### config.mk
export PLATFORM = ihp-sg13g2
export DESIGN_NAME = life_scheduler
export DESIGN_NICKNAME = d
export VERILOG_FILES = /design/src/rtl/life_pkg.sv /design/src/rtl/life_mem_arbiter.sv /design/src/rtl/life_scheduler.sv
export SDC_FILE = /design/constraint.sdc
export NUM_CORES = 1
export LEC_CHECK = 0
export BUFFER_PORTS_ARGS = -buffer_cell sg13g2_buf_2
export CORE_MARGIN = 30
export CORE_UTILIZATION = 50
export DETAILED_ROUTE_END_ITERATION = 12
export PLACE_DENSITY = 0.84
export SLEW_MARGIN = 30
export SYNTH_ARGS = -nofsm -noshare
export SYNTH_HDL_FRONTEND = slang
export SYNTH_SLANG_ARGS = --single-unit
export TNS_END_PERCENT = 100
### constraint.sdc
create_clock -name clk_vga -period 1.3 [get_ports clk_vga]
set_input_delay 0.065 -clock clk_vga [delete_from_list [all_inputs] [get_ports clk_vga]]
set_output_delay 0.065 -clock clk_vga [all_outputs]
set_load 0.02 [all_outputs]
### src/rtl/life_pkg.sv
// Shared definitions for the Life generation scheduler.
//   life_state_t  : scheduler FSM state encoding
//   FRAME_W       : width of the frame counter / frames-per-generation target
//   speed_frames(): maps the 2-bit speed selector to frames per generation
package life_pkg;

   typedef enum logic [1:0] {
      ST_IDLE       = 2'd0,
      ST_WAIT_FRAME = 2'd1,
      ST_COMPUTE    = 2'd2,
      ST_SWAP       = 2'd3
   } life_state_t;

   localparam int FRAME_W = 6;

   function automatic logic [FRAME_W-1:0] speed_frames(input logic [1:0] speed);
      logic [FRAME_W-1:0] frames;
      case (speed)
         2'd0:    frames = 6'd1;
         2'd1:    frames = 6'd4;
         2'd2:    frames = 6'd15;
         default: frames = 6'd60;
      endcase
      return frames;
   endfunction

endpackage

### src/rtl/life_mem_arbiter.sv
// Grant and address mux for the single-port cell memory.
// The display always wins; the engine only gets the port while a generation
// is being computed and the display is not reading. The display reads the
// shown buffer, the engine works on the other one.
//   disp_req/disp_addr       : display read request and cell address
//   eng_req/eng_we/eng_addr  : engine request, write enable and cell address
//   buf_sel                  : buffer currently displayed
//   eng_window               : engine may be granted (computing, not in reset)
//   disp_gnt/eng_gnt         : grants (mutually exclusive)
//   mem_addr/mem_we          : memory address {buffer, cell} and write enable
module life_mem_arbiter
   import life_pkg::*;
#(
   parameter int ADDR_W = 11
) (
   input  logic              disp_req,
   input  logic [ADDR_W-1:0] disp_addr,
   input  logic              eng_req,
   input  logic              eng_we,
   input  logic [ADDR_W-1:0] eng_addr,
   input  logic              buf_sel,
   input  logic              eng_window,
   output logic              disp_gnt,
   output logic              eng_gnt,
   output logic [ADDR_W:0]   mem_addr,
   output logic              mem_we
);

   logic w_eng_gnt;

   assign w_eng_gnt = eng_req & ~disp_req & eng_window;

   assign disp_gnt = disp_req;
   assign eng_gnt  = w_eng_gnt;
   assign mem_we   = w_eng_gnt & eng_we;

   always_comb begin
      mem_addr = '0;
      if (disp_req)
         mem_addr = {buf_sel, disp_addr};
      else if (w_eng_gnt)
         mem_addr = {~buf_sel, eng_addr};
   end

endmodule

### src/rtl/life_scheduler.sv
// Paces Game-of-Life generations against the video frame rate, hands the
// engine its start pulse, flips the displayed buffer on a frame boundary and
// arbitrates the shared cell memory between display and engine.
//
//   state       | meaning
//   ------------+-------------------------------------------------------
//   IDLE        | paused; waiting for run or a latched single step
//   WAIT_FRAME  | counting frame_start pulses up to the speed target
//   COMPUTE     | engine running; waiting for gen_done
//   SWAP        | generation ready; flip buffers on next frame_start
//
// Ports:
//   clk_vga, rst             : pixel clock, synchronous active-high reset
//   frame_start, run, step   : frame pulse, free-run level, single-step pulse
//   speed                    : frames per generation select (1/4/15/60)
//   disp_*, eng_*            : memory requests from display and engine
//   disp_gnt, eng_gnt        : memory grants
//   mem_addr, mem_we         : cell memory address (MSB = buffer), write enable
//   gen_start, gen_done      : engine handshake pulses
//   buf_sel, gen_count, busy : displayed buffer, generations done, not idle
module life_scheduler
   import life_pkg::*;
#(
   parameter int ADDR_W = 11,
   parameter int CNT_W  = 16
) (
   input  logic              clk_vga,
   input  logic              rst,
   input  logic              frame_start,
   input  logic              run,
   input  logic              step,
   input  logic [1:0]        speed,
   input  logic              disp_req,
   input  logic [ADDR_W-1:0] disp_addr,
   input  logic              eng_req,
   input  logic              eng_we,
   input  logic [ADDR_W-1:0] eng_addr,
   output logic              disp_gnt,
   output logic              eng_gnt,
   output logic [ADDR_W:0]   mem_addr,
   output logic              mem_we,
   output logic              gen_start,
   input  logic              gen_done,
   output logic              buf_sel,
   output logic [CNT_W-1:0]  gen_count,
   output logic              busy
);

   life_state_t        r_state;
   logic               r_buf_sel;
   logic [CNT_W-1:0]   r_gen_count;
   logic [FRAME_W-1:0] r_frame_cnt;
   logic [FRAME_W-1:0] r_frame_target;
   logic               r_step_pend;
   logic               r_gen_start;

   logic [FRAME_W-1:0] w_frame_inc;
   logic               w_eng_window;

   assign w_frame_inc  = r_frame_cnt + 1'b1;
   assign w_eng_window = (r_state == ST_COMPUTE) & ~rst;

   always_ff @(posedge clk_vga) begin
      if (rst) begin
         r_state        <= ST_IDLE;
         r_buf_sel      <= 1'b0;
         r_gen_count    <= '0;
         r_frame_cnt    <= '0;
         r_frame_target <= '0;
         r_step_pend    <= 1'b0;
         r_gen_start    <= 1'b0;
      end else begin
         r_gen_start <= 1'b0;
         case (r_state)
            ST_IDLE: begin
               if (!run && step)
                  r_step_pend <= 1'b1;
               if (run || r_step_pend) begin
                  r_state        <= ST_WAIT_FRAME;
                  r_frame_cnt    <= '0;
                  r_frame_target <= speed_frames(speed);
               end
            end

            ST_WAIT_FRAME: begin
               // Dropping run while only waiting (no step owed) just pauses;
               // no generation has been started yet.
               if (!run && !r_step_pend) begin
                  r_state <= ST_IDLE;
               end else if (frame_start) begin
                  if ((w_frame_inc == r_frame_target) || r_step_pend) begin
                     r_gen_start <= 1'b1;
                     r_step_pend <= 1'b0;
                     r_state     <= ST_COMPUTE;
                  end else begin
                     r_frame_cnt <= w_frame_inc;
                  end
               end
            end

            // frame_start is deliberately not looked at here, so a frame
            // coinciding with gen_done is not counted toward the swap.
            ST_COMPUTE: begin
               if (gen_done)
                  r_state <= ST_SWAP;
            end

            ST_SWAP: begin
               if (frame_start) begin
                  r_buf_sel   <= ~r_buf_sel;
                  r_gen_count <= r_gen_count + 1'b1;
                  if (run) begin
                     r_state        <= ST_WAIT_FRAME;
                     r_frame_cnt    <= '0;
                     r_frame_target <= speed_frames(speed);
                  end else begin
                     r_state <= ST_IDLE;
                  end
               end
            end

            default: r_state <= ST_IDLE;
         endcase
      end
   end

   assign gen_start = r_gen_start;
   assign buf_sel   = r_buf_sel;
   assign gen_count = r_gen_count;
   assign busy      = (r_state != ST_IDLE);

   life_mem_arbiter #(
      .ADDR_W (ADDR_W)
   ) u_arb (
      .disp_req   (disp_req),
      .disp_addr  (disp_addr),
      .eng_req    (eng_req),
      .eng_we     (eng_we),
      .eng_addr   (eng_addr),
      .buf_sel    (r_buf_sel),
      .eng_window (w_eng_window),
      .disp_gnt   (disp_gnt),
      .eng_gnt    (eng_gnt),
      .mem_addr   (mem_addr),
      .mem_we     (mem_we)
   );

endmodule

Word-level counts from Yosys, hierarchy flattened:

Cells that the tools add are included.

* output and inout port bits: 34
* register bits after elaboration: 33
* input port bits: 33
* word-level logic and storage cells: 81

* bitwise gates (word level): 9
* reductions and logical operators: 18
* eq/ne operators: 17
* multiplexer cells: 28
* add/subtract/negate cells: 2

Operators by type and width (number)
* 6-bit two-way mux: 9
* 6-bit one-hot mux with 3 select lines: 2
* 12-bit two-way mux: 2
* 2-bit inequality test, second input constant: 9
* 16-bit by 1-bit adder with 16-bit output, second input constant: 1
* 2-bit two-way mux: 6
* 6-bit one-hot mux with 2 select lines: 1
* 5-bit AND reduction: 2
* 2-bit one-hot mux with 4 select lines: 1
* 7-bit AND reduction: 1
* 6-bit by 1-bit adder with 6-bit output, second input constant: 1
* 2-bit equality test, second input constant: 3
* 6-bit equality test: 1
* 1-bit two-way mux: 6
* 3-bit inequality test, second input constant: 2
* 2-bit nonzero test: 3
* 1-bit NOT: 5
* 1-bit AND: 4
* 2-bit by 1-bit equality test with 1-bit output, second input constant: 2
* 2-bit zero test: 2
* 4-bit AND reduction: 1
* 4-bit OR reduction: 1
* 3-bit nonzero test: 1
* 1-bit logical AND: 2
* other kinds (4): 6

Depth between registers and ports, before layout:

Gate-level depths: netlist of the first run.

* depth after elaboration: 7
* mapped depth: 8
* gate-level depth less buffers: 6

Modules after synthesis:

A second synthesis of the first run with hierarchy kept.

* cells, all modules: 238
* area, all modules: 3688.7 um^2

Modules (own cells, without submodules)
* life_scheduler: seq. area each 1567.6 um^2, area each 3200.6 um^2, instances 1, cells each 192
* life_mem_arbiter: seq. area each 0.0 um^2, area each 488.1 um^2, instances 1, cells each 46

Least setup slack after synthesis of the first run:

OpenSTA, ideal clock, no wires.

* path type: reg-to-reg
* start: register r_gen_count[0] (netlist: gen_count[0])
* end: register r_gen_count[15] (netlist: gen_count[15])
* path buffers: 1
* data required time: 1178 ps
* path slack: 54 ps
* stages on the path, launching flop included: 8
* clock period less this slack: 1246 ps
* setup time: 122 ps
* data arrival time: 1124 ps
* path through: dfrbpq_1 and4_2 and4_1 buf_4 and2_2 nand4_1 xor2_1 nor2_1

* word-level cells in the longest chain between the ends: 1

RTL lines
* from (decl): line life_scheduler.sv:51 `logic [CNT_W-1:0] r_gen_count;`
* from (signal assigned): line life_scheduler.sv:111 `r_gen_count <= r_gen_count + 1'b1;`
* 16-bit by 1-bit adder with 16-bit output: line life_scheduler.sv:111

No other way between the ends.
A chain may end at the register's enable or synchronous reset.

Final worst setup path of the first run:

* start: input port rst
* end: output port mem_addr[9]

* word-level cells in the longest chain between the ends: 5

RTL lines
* from (decl): line life_scheduler.sv:28 `input logic rst,`
* 1-bit NOT: line life_scheduler.sv:61 `assign w_eng_window = (r_state == ST_COMPUTE) & ~rst;`
* 1-bit AND: line life_scheduler.sv:61
* 1-bit AND: line life_mem_arbiter.sv:31 `assign w_eng_gnt = eng_req & ~disp_req & eng_window;`
* 12-bit two-way mux: line life_mem_arbiter.sv:41 `else if (w_eng_gnt)`
* 12-bit two-way mux: line life_mem_arbiter.sv:39 `if (disp_req)`
* to (decl): line life_scheduler.sv:40 `output logic [ADDR_W:0] mem_addr,`

No other way between the ends.

==> key figures, run 1 <==
Pwr
  • Switching Share: 18.1%
  • Static leakage: 165 nW
  • Clock power share: 23.3%
  • Gate power share: 10.9%
  • NetSw: 0.000376 W
  • Final Power: 0.00208 W
  • Pwr/cell area: 454 nW/um^2
  • Sequential Power Share: 65.8%
  • VDD IR max: 6540 uV
  • Int Pwr: 0.00171 W

Die
  • Die width: 144 um
  • Total core area: 6910 sq um
  • # IOs: 67
  • Initial core utilization: 50.7%
  • Tapcells: 0
  • Full die area: 20,600 sq um
  • Row cnt: 22
  • Die Ht: 144 um

Timing
  • Final hold slack: 0.0421 ns
  • Final setup vio count: 0
  • Slew HR: 89.3%
  • Worst-margin pin slew: 0.269 ns
  • Tmin final: 1.23 ns
  • Fmax: 0.814 GHz
  • Max-fanout violation count: 0
  • Slew Viols, Final: 0
  • Skew final: 0.00549 ns
  • Unrepaired setup endpoints after global routing: true
  • Tcrit/Tclk final: 94.5%
  • Final Hold Violating Endpoints: 0

Yosys
  • Synth cell types: 30
  • Sequential area share after synthesis: 44.8%
  • Syn Inst Count: 233
  • Post-synth top area cell: dfrbpq_1
  • Area contributors post-synth: dfrbpq_1, xor2_1, nor2_1, o21ai_1, a22oi_1
  • Yosys top cell area share: 44.8%
  • Syn. warnings: 1
  • Syn Area/Cell: 15.0 sq um
  • Mapped cell area: 3500 sq um
  • Yosys reg bits: 32

Cells and area
  • Net count, final: 386
  • Final instance area: 4590 sq um
  • Most frequent cells in the layout: buf_2, tiehi, nor2_1, dfrbpq_1, inv_1
  • Share of cells above drive strength 1: 26.5%
  • Area growth syn-to-layout: 31.0%
  • Most common cell after layout, fill and taps aside: buf_2
  • Util after Layout: 66.4%
  • N_diodes: 0

Clock tree
  • CTS buffer count: 9
  • Clock root buffer: buf_4
  • Clock latency at the later pin of the worst-skew pair: 0.22 ns
  • Clock sinks: 32
  • H-tree levels: 3
  • Maximum root-to-sink buffer count: 2
  • Worst-path clk slew: 0.04 ns
  • CTS tree: built

Worst hold path
  • Hold Crit Class: input port to flip-flop

Detailed routing
  • DR WL Metal3: 2.70 mm
  • DRT iter0 DRCs: 130
  • DRT Pass-1 Iters: 4
  • DRC: 0
  • WL/cell: 24.0 um
  • WL Metal2: 5.45 mm
  • Vias: 1,954
  • DR WL Metal4: 245 um
  • Routed WL: 8.42 mm
  • Vias per inst: 5.57
  • Detail Route Antenna Nets: 0

Place
  • Number of buffers added on ports: 66
  • Detailed placer's ending HPWL: 6.62 mm
  • RePlAce Congestion: 0.500
  • Placement Cell Area: 4350 sq um

Critical path
  • Critical path cell sequence: dlygate4sd3_1 > inv_2 > nand2_2 > nor4_2 > buf_4 > a22oi_1 > inv_1 > buf_8
  • Delay-heaviest family, CP: buffers and inverters
  • CP Class: input port to output port
  • Worst setup SP type: input port
  • CP max-delay cell: dlygate4sd3_1
  • Crit-path max cell delay: 0.43 ns
  • Arrival time worst endpoint: 1.16 ns
  • Critical Path Fanout Max: 8
  • Crit. End Element: output port
  • Worst Path Required: 1.24 ns
  • Buf/Inv on CP: 5

Run
  • Max-Cap Viols: 0

GRT
  • Vias in the first global route: 1,830
  • Largest net degree at the start of global routing: 9
  • GRT Total Usage: 5.72%
  • First-pass GRT wire length: 12.6 mm
  • Initial antenna violation count: 0
  • Total gr overflow: 0

Run status
  • Status: complete, no violations
kinds of logic after synthesis:
family	Yosys count	share of synthesized area (%)
other cells	1	0.207
flops	32	44.8
compound gates	39	11.3
simple gates	101	26.2
mux	3	1.55
xor+xnor	20	8.29
buf+inv	37	7.67
synthesized netlist by cell type (all sizes together):
cell type / count
xor2: 14
a22oi: 12
or2: 1
and4: 5
a21o: 1
o21ai: 17
nand2: 17
nand4: 9
dfrbpq: 32
nand2b: 3
mux2: 3
a221oi: 3
nor2b: 3
and2: 7
tiehi: 1
xnor2: 6
or4: 1
nand3b: 4
inv: 23
nor3: 4
nand3: 12
nor4: 8
buf: 14
a21oi: 6
nor2: 27
routing by layer:
| layer | vias to the layer above | share of wire (%) | global-route usage, % |
|---|---|---|---|
| Metal5 | - | 0.19 | 0 |
| Metal4 | 2 | 2.9 | 0 |
| Metal3 | 61 | 32 | 6.55 |
| Metal2 | 863 | 65 | 17.7 |
| Metal1 | 1028 | - | - |
area by class of cell:
cell class | instances | area (sq um)
Clock buffer | 9 | 131
Fill cell | 370 | 2320
Inverter | 23 | 132
Multi-Input combinational cell | 163 | 1670
Sequential cell | 32 | 1580
Tie cell | 32 | 232
Timing Repair Buffer | 92 | 842
power by group through the flow:
stage | logic, W | clock network [W] | registers [W]
after global placement | 0.000206 | 0 | 0.00138
after detailed placement | 0.000210 | 0 | 0.00138
after CTS | 0.000216 | 0.000496 | 0.00137
after floorplan | 0.000135 | 0 | 0.00138
final | 0.000228 | 0.000485 | 0.00137
after global routing | 0.000247 | 0.000533 | 0.00137
tightest hold or removal path, cell delays in order:
cell and delay [ns]:
buf_2 0.06, nand3_1 0.04, a221oi_1 0.06
per-stage QoR:
step	setup TNS (ns)	worst slack, ns	cells
floorplan	0	0.0543	264
CTS	0	0.00578	350
detailed placement	0	0.0666	339
global placement	0	0.0694	339
finish	0	0.0721	351
global route	-0.0503	-0.0299	351
sequential cells by signal, indices dropped and copies added, names as in the netlist:
signal          count
gen_count          16
r_state             2
r_step_pend         1
r_frame_target      5
buf_sel             1
r_frame_cnt         6
gen_start           1
worst paths after layout:
check | end | cells after the start | slack [ns] | start
max | mem_addr[9] | 8 | 0.07 | rst
min reg2reg | r_frame_target[1] | 2 | 0.32 | r_frame_target[1]
min | r_step_pend | 3 | 0.04 | step
max reg2reg | gen_count[10] | 6 | 0.08 | r_state[1]
timing repair:
item	in CTS	in global routing
setup buffers	1	2
resized for setup	5	16
gates cloned	0	0
setup endpoints to repair	14	25
endpoints found under the hold margin	1	0
hold buffers	1	0
pin swaps	0	6
Note: power is estimated with default switching activity, not from simulation.
==> run 2, diff against run 1 <==
--- a/config.mk
+++ b/config.mk
@@ -9,6 +9,7 @@
 export CORE_MARGIN = 30
 export CORE_UTILIZATION = 50
 export DETAILED_ROUTE_END_ITERATION = 12
+export MAX_ROUTING_LAYER = Metal4
 export PLACE_DENSITY = 0.84
 export SLEW_MARGIN = 30
 export SYNTH_ARGS = -nofsm -noshare
==> key figures, run 2 (synthesis results as in run 1) <==
Run status
  • Status: complete, no violations

Timing
  • Slew Viols, Final: 0 (unchanged)
  • Fmax: 0.813 GHz (-0.12%)
  • Skew final: 0.00442 ns (-0.00107 ns)
  • Unrepaired setup endpoints after global routing: true
  • Setup tns final: 0 ns (unchanged)
  • Final hold slack: 0.0405 ns (-0.00166 ns)
  • Tmin final: 1.23 ns (+0.00143 ns)
  • Max-fanout violation count: 0 (unchanged)
  • Final Hold Violating Endpoints: 0 (unchanged)
  • Tcrit/Tclk final: 94.6% (+0.11 points)
  • Slew HR: 89.3% (about the same)
  • Final setup vio count: 0 (unchanged)
  • Worst-margin pin slew: 0.269 ns (+0.000219 ns)

Place
  • RePlAce Congestion: 0.617 (+23%)
  • Number of buffers added on ports: 66 (unchanged)
  • Detailed placer's ending HPWL: 6.62 mm (unchanged)

Pwr
  • Static leakage: 165 nW (unchanged)
  • NetSw: 0.000372 W (-1.1%)
  • VDD IR max: 6550 uV (+0.16%)
  • Final Power: 0.00208 W (-0.20%)
  • Pwr/cell area: 453 nW/um^2 (-0.20%)
  • Sequential Power Share: 65.9% (about the same)
  • Switching Share: 17.9% (-0.17 points)
  • Clock power share: 23.2% (about the same)
  • Int Pwr: 0.00171 W (about the same)
  • Gate power share: 10.9% (about the same)

Cells and area
  • Net count, final: 386 (unchanged)
  • Area growth syn-to-layout: 31.0% (unchanged)
  • Share of cells above drive strength 1: 26.5% (unchanged)
  • Most frequent cells in the layout: buf_2, tiehi, nor2_1, dfrbpq_1, inv_1
  • N_diodes: 0 (unchanged)
  • Most common cell after layout, fill and taps aside: buf_2
  • Max FFs per register: 16 (unchanged)
  • Filler Cell Count: 370 (unchanged)

Critical path
  • R2R depth: 6 (unchanged)
  • Worst setup SP type: input port
  • CP Class: input port to output port
  • RR Endpoint: gen_count[10]
  • Crit. End Element: output port
  • Critical Path Fanout Max: 8 (unchanged)
  • Arrival time worst endpoint: 1.16 ns (about the same)
  • Reg2Reg Setup Slack: 0.08 ns (about the same)
  • Worst reg2reg startpoint: r_state[1]
  • Worst Path Required: 1.24 ns (about the same)

Detailed routing
  • Routed WL: 8.42 mm (about the same)
  • Vias per inst: 5.54 (-0.56%)
  • DRT Pass-1 Iters: 4 (unchanged)
  • DR WL Metal3: 2.73 mm (+0.89%)
  • Vias: 1,943 (-0.56%)
  • WL Metal2: 5.43 mm (-0.44%)
  • Detail Route Antenna Nets: 0 (unchanged)
  • DRT iter0 DRCs: 94 (-28%)
  • WL/cell: 24.0 um (about the same)
  • DRC: 0 (unchanged)
  • DR WL Metal4: 262 um (+6.9%)

Worst hold path
  • Hold path depth: 3 (unchanged)
  • Hold wc startpoint: step
  • Hold endpoint: r_step_pend
  • Hold Crit Class: input port to flip-flop

GRT
  • Initial antenna violation count: 0 (unchanged)
  • Vias in the first global route: 1,841 (+0.60%)
  • GRT Total Usage: 7.93% (+2.2 points)
  • Total gr overflow: 0 (unchanged)
  • Largest net degree at the start of global routing: 9 (unchanged)
  • First-pass GRT wire length: 12.6 mm (+0.34%)

Die
  • # IOs: 67 (unchanged)
  • Initial core utilization: 50.7% (unchanged)
  • Die Ht: 144 um (unchanged)
  • Tapcells: 0 (unchanged)
  • Total core area: 6910 sq um (unchanged)
  • Row cnt: 22 (unchanged)
  • Die width: 144 um (unchanged)
  • Full die area: 20,600 sq um (unchanged)

Clock tree
  • Clock latency at the later pin of the worst-skew pair: 0.22 ns (about the same)
  • Maximum root-to-sink buffer count: 2 (unchanged)
  • H-tree levels: 3 (unchanged)
  • Clock sinks: 32 (unchanged)
  • Worst-path clk slew: 0.03 ns (about the same)
  • Clock root buffer: buf_4
  • CTS tree: built
  • CTS buffer count: 9 (unchanged)

Run
  • Max-Cap Viols: 0 (unchanged)
-- run 2: power by group through the flow --
stage / combinational (W) / sequential, W / clock (W)
floorplan: 0.000135 / 0.00138 / 0
global route: 0.000247 / 0.00137 / 0.000530
detailed placement: 0.000210 / 0.00138 / 0
CTS: 0.000216 / 0.00137 / 0.000496
finish: 0.000227 / 0.00137 / 0.000481
global placement: 0.000206 / 0.00138 / 0
-- run 2: per-layer routing --
layer	vias to the layer above	track usage, %	part of all wire (%)
Metal2	855	17.6	64
Metal4	0	0	3.1
Metal3	61	6.57	32
Metal1	1027	-	-
Metal5	-	-	0
-- run 2: area by class of cell --
| cell class | count | area, sq um | share of cell area [%] |
|---|---|---|---|
| Tie cell | 32 | 232 | 5.06 |
| Inverter | 23 | 132 | 2.89 |
| Multi-Input combinational cell | 163 | 1670 | 36.5 |
| Clock buffer | 9 | 131 | 2.85 |
| Timing Repair Buffer | 92 | 842 | 18.3 |
| Sequential cell | 32 | 1580 | 34.4 |
-- run 2: how the worst max path moves through the flow --
stage / startpoint / endpoint / slack (ns) / cells past startpoint
3_3_place_gp: r_frame_cnt[2] / r_frame_cnt[2] / 0.07 / 7
6_report: rst / mem_addr[9] / 0.07 / 8
2_1_floorplan: gen_count[0] / gen_count[15] / 0.05 / 7
3_5_place_dp: r_frame_cnt[2] / r_frame_cnt[1] / 0.07 / 7
5_1_grt: rst / mem_addr[9] / -0.03 / 8
4_1_cts: r_state[1] / mem_addr[9] / 0.006 / 8
-- run 2: worst max-delay path: stages --
cell	delay (ns)
dlygate4sd3_1	0.43
inv_2	0.07
nand2_2	0.06
nor4_2	0.17
buf_4	0.16
a22oi_1	0.07
inv_1	0.07
buf_8	0.08
-- run 2: what timing repair did --
action | 4_1_cts | 5_1_grt
gates resized for setup | 5 | 16
setup endpoints to repair | 14 | 25
hold endpoints to repair | 1 | 0
pin swaps | 0 | 6
setup buffers | 1 | 2
hold buffers | 1 | 0
-- run 2: metrics by stage --
stage / instances / util (%) / setup slack, ns / area [sq um]
after CTS: 350 / 65.5 / 0.00578 / 4520
final: 351 / 66.4 / 0.0706 / 4590
after global placement: 339 / 63.0 / 0.0694 / 4350
after detailed placement: 339 / 63.0 / 0.0666 / 4350
after floorplan: 264 / - / 0.0543 / 3730
after global routing: 351 / 66.4 / -0.0299 / 4590
==> run 3, diff against run 2 <==
--- a/config.mk
+++ b/config.mk
@@ -6,6 +6,7 @@
 export NUM_CORES = 1
 export LEC_CHECK = 0
 export BUFFER_PORTS_ARGS = -buffer_cell sg13g2_buf_2
+export CAP_MARGIN = 20
 export CORE_MARGIN = 30
 export CORE_UTILIZATION = 50
 export DETAILED_ROUTE_END_ITERATION = 12
==> constraint.sdc (replaced) <==
create_clock -name clk_vga -period 1.3 [get_ports clk_vga]
set_input_delay 0.065 -clock clk_vga [delete_from_list [all_inputs] [get_ports clk_vga]]
set_output_delay 0.065 -clock clk_vga [all_outputs]
set_load 0.05 [all_outputs]
==> key figures, run 3 (synthesis results as in run 1) <==
Pwr
  • Static leakage: 162 nW (-1.8%)
  • Pwr/cell area: 464 nW/um^2 (+2.5%)
  • Gate power share: 12.3% (+1.4 points)
  • Clock power share: 25.7% (+2.5 points)
  • Int Pwr: 0.00178 W (+4.2%)
  • Switching Share: 19.5% (+1.6 points)
  • Sequential Power Share: 62.0% (-3.9 points)
  • VDD IR max: 4110 uV (-37%)
  • NetSw: 0.000431 W (+16%)

Run
  • Max-Cap Viols: 0 (unchanged)

Cells and area
  • Non-filler instance count after layout: 363 (+3.4%)
  • Share of cells above drive strength 1: 25.1% (-1.4 points)
  • Area growth syn-to-layout: 35.9%
  • Net count, final: 391 (+1.3%)
  • Area of the multi-input gates: 1680 sq um (+0.54%)
  • Most frequent cells in the layout: buf_2, tiehi, dfrbpq_1, buf_1, nor2_1
  • N_diodes: 0 (unchanged)
  • Sequential Area: 1570 sq um (-0.35%)
  • Filler Cell Count: 333 (-10%)
  • Most common cell after layout, fill and taps aside: buf_2
  • Max FFs per register: 16 (unchanged)

Timing
  • Slew HR: 92.3% (+3.0 points)
  • Skew final: 0.00635 ns (+0.00193 ns)
  • Final Hold Violating Endpoints: 0 (unchanged)
  • Tmin final: 1.27 ns (+0.0429 ns)
  • Slew Viols, Final: 0 (unchanged)
  • Unrepaired setup endpoints after global routing: true
  • Max-fanout violation count: 0 (unchanged)
  • Final setup vio count: 0 (unchanged)
  • Tcrit/Tclk final: 97.9% (+3.3 points)
  • Setup tns final: 0 ns (unchanged)
  • Worst-margin pin slew: 0.194 ns (-0.0751 ns)
  • Fmax: 0.786 GHz (-3.4%)

Detailed routing
  • Vias: 1,998 (+2.8%)
  • DRT iter0 DRCs: 258 (+170%)
  • WL/cell: 23.8 um (-0.84%)
  • Routed WL: 8.63 mm (+2.6%)
  • DRC: 0 (unchanged)
  • Vias per inst: 5.50 (-0.57%)
  • Detail Route Antenna Nets: 0 (unchanged)
  • DRT Pass-1 Iters: 4 (unchanged)

Clock tree
  • CTS buffer count: 9 (unchanged)
  • Clock latency at the later pin of the worst-skew pair: 0.22 ns (about the same)
  • Clock root buffer: buf_4
  • H-tree levels: 3 (unchanged)
  • Maximum root-to-sink buffer count: 2 (unchanged)
  • Clock sinks: 32 (unchanged)
  • Post-cts hold buffer count: 0 (-1)
  • CTS tree: built
  • Worst-path clk slew: 0.04 ns (about the same)

Die
  • Tapcells: 0 (unchanged)
  • Die Ht: 144 um (unchanged)
  • Die width: 144 um (unchanged)
  • Initial core utilization: 50.7% (unchanged)
  • Row cnt: 22 (unchanged)
  • # IOs: 67 (unchanged)
  • Total core area: 6910 sq um (unchanged)
  • Full die area: 20,600 sq um (unchanged)

Critical path
  • CP Class: flip-flop to output port
  • Arrival time worst endpoint: 1.21 ns (+0.05 ns)
  • Buf/Inv on CP: 6 (+1)
  • Worst setup path startpoint: r_state[1]
  • Worst setup SP type: flip-flop
  • Critical path cell sequence: buf_2 > inv_1 > nor4_2 > buf_2 > buf_2 > a22oi_1 > inv_1 > buf_2
  • Reg2Reg Setup Slack: 0.10 ns (+0.02 ns)
  • Crit. End Element: output port
  • Critical Path Fanout Max: 6 (-2)
  • Crit-path max cell delay: 0.19 ns (-0.24 ns)
  • Worst reg2reg startpoint: r_frame_cnt[2]
  • Delay-heaviest family, CP: buffers and inverters
  • CP most frequent cell: buf_2
  • CP max-delay cell: dfrbpq_1
  • Worst Path Required: 1.24 ns (about the same)

GRT
  • Total gr overflow: 0 (unchanged)
  • First-pass GRT wire length: 12.4 mm (-1.5%)
  • Initial antenna violation count: 0 (unchanged)
  • Vias in the first global route: 1,868 (+1.5%)
  • Largest net degree at the start of global routing: 9 (unchanged)
  • GRT Total Usage: 7.79% (-0.14 points)

Worst hold path
  • Hold Crit Class: input port to flip-flop
  • Hold wc startpoint: speed[1]

Place
  • Detailed placer's ending HPWL: 6.64 mm (+0.18%)
  • RePlAce Congestion: 0.611 (-0.97%)
  • Number of buffers added on ports: 66 (unchanged)
  • Total placed cells including tap cells: 338 (-0.29%)

Run status
  • Status: complete, no violations
[run 3: changes by cell type in the layout (fill, tap and decap cells not counted), moves of 3 or more]
cell / before / now
dfrbpq_1: 27 / 30
buf_4: 10 / 13
dfrbpq_2: 5 / 2
buf_8: 2 / 7
buf_1: 19 / 30
buf_2: 69 / 63
[run 3: power groups by stage]
stage                     logic (W)  registers [W]  clock network [W]
after floorplan            0.000161        0.00138                  0
after global placement     0.000234        0.00138                  0
after detailed placement   0.000238        0.00138                  0
after CTS                  0.000246        0.00137           0.000580
after global routing       0.000294        0.00137           0.000630
final                      0.000272        0.00137           0.000569
[run 3: worst register-to-register path: cells and delay by family, from the launching register on]
kind | cells | stage delay (ns)
compound gates | 2 | 0.25
simple gates | 2 | 0.21
flops | 1 | 0.21
mux | 1 | 0.18
xor+xnor | 1 | 0.12
buf+inv | 1 | 0.11
[run 3: repair_timing]
action / 4_1_cts / 5_1_grt
setup buffers: 4 / 5
pin swaps: 1 / 5
gates resized for setup: 7 / 21
setup endpoints to repair: 9 / 25
[run 3: final timing paths]
kind                  endpoint  cells past startpoint
min reg2reg  r_frame_target[3]                      2
max reg2reg         r_state[0]                      7
min          r_frame_target[3]                      3
max                mem_addr[1]                      8
[run 3: final cells by class]
class	instances	share of cell area (%)
Multi-Input combinational cell	163	35.4
Sequential cell	32	33.0
Clock buffer	16	3.81
Tie cell	32	4.88
Inverter	23	2.67
Timing Repair Buffer	97	20.2
[run 3: metrics by stage]
step / util, % / hold slack [ns] / setup slack (ns) / area (sq um) / total power (W)
2_1_floorplan: - / 0.173 / 0.0136 / 3730 / 0.00154
3_3_place_gp: 63.0 / 0.262 / 0.0989 / 4350 / 0.00162
3_5_place_dp: 63.0 / 0.267 / 0.00853 / 4350 / 0.00162
4_1_cts: 66.5 / 0.0267 / 0.000943 / 4590 / 0.00219
5_1_grt: 68.9 / 0.0213 / -0.0406 / 4760 / 0.00229
6_report: 68.9 / 0.0353 / 0.0278 / 4760 / 0.00221
[run 3: metal layers]
layer | GRT usage [%] | routed length, um | vias up
Metal3 | 6.57 | 2680 | 78
Metal2 | 17.2 | 5540 | 870
Metal4 | 0 | 413 | 0
Metal5 | - | 0 | -
Metal1 | - | - | 1050
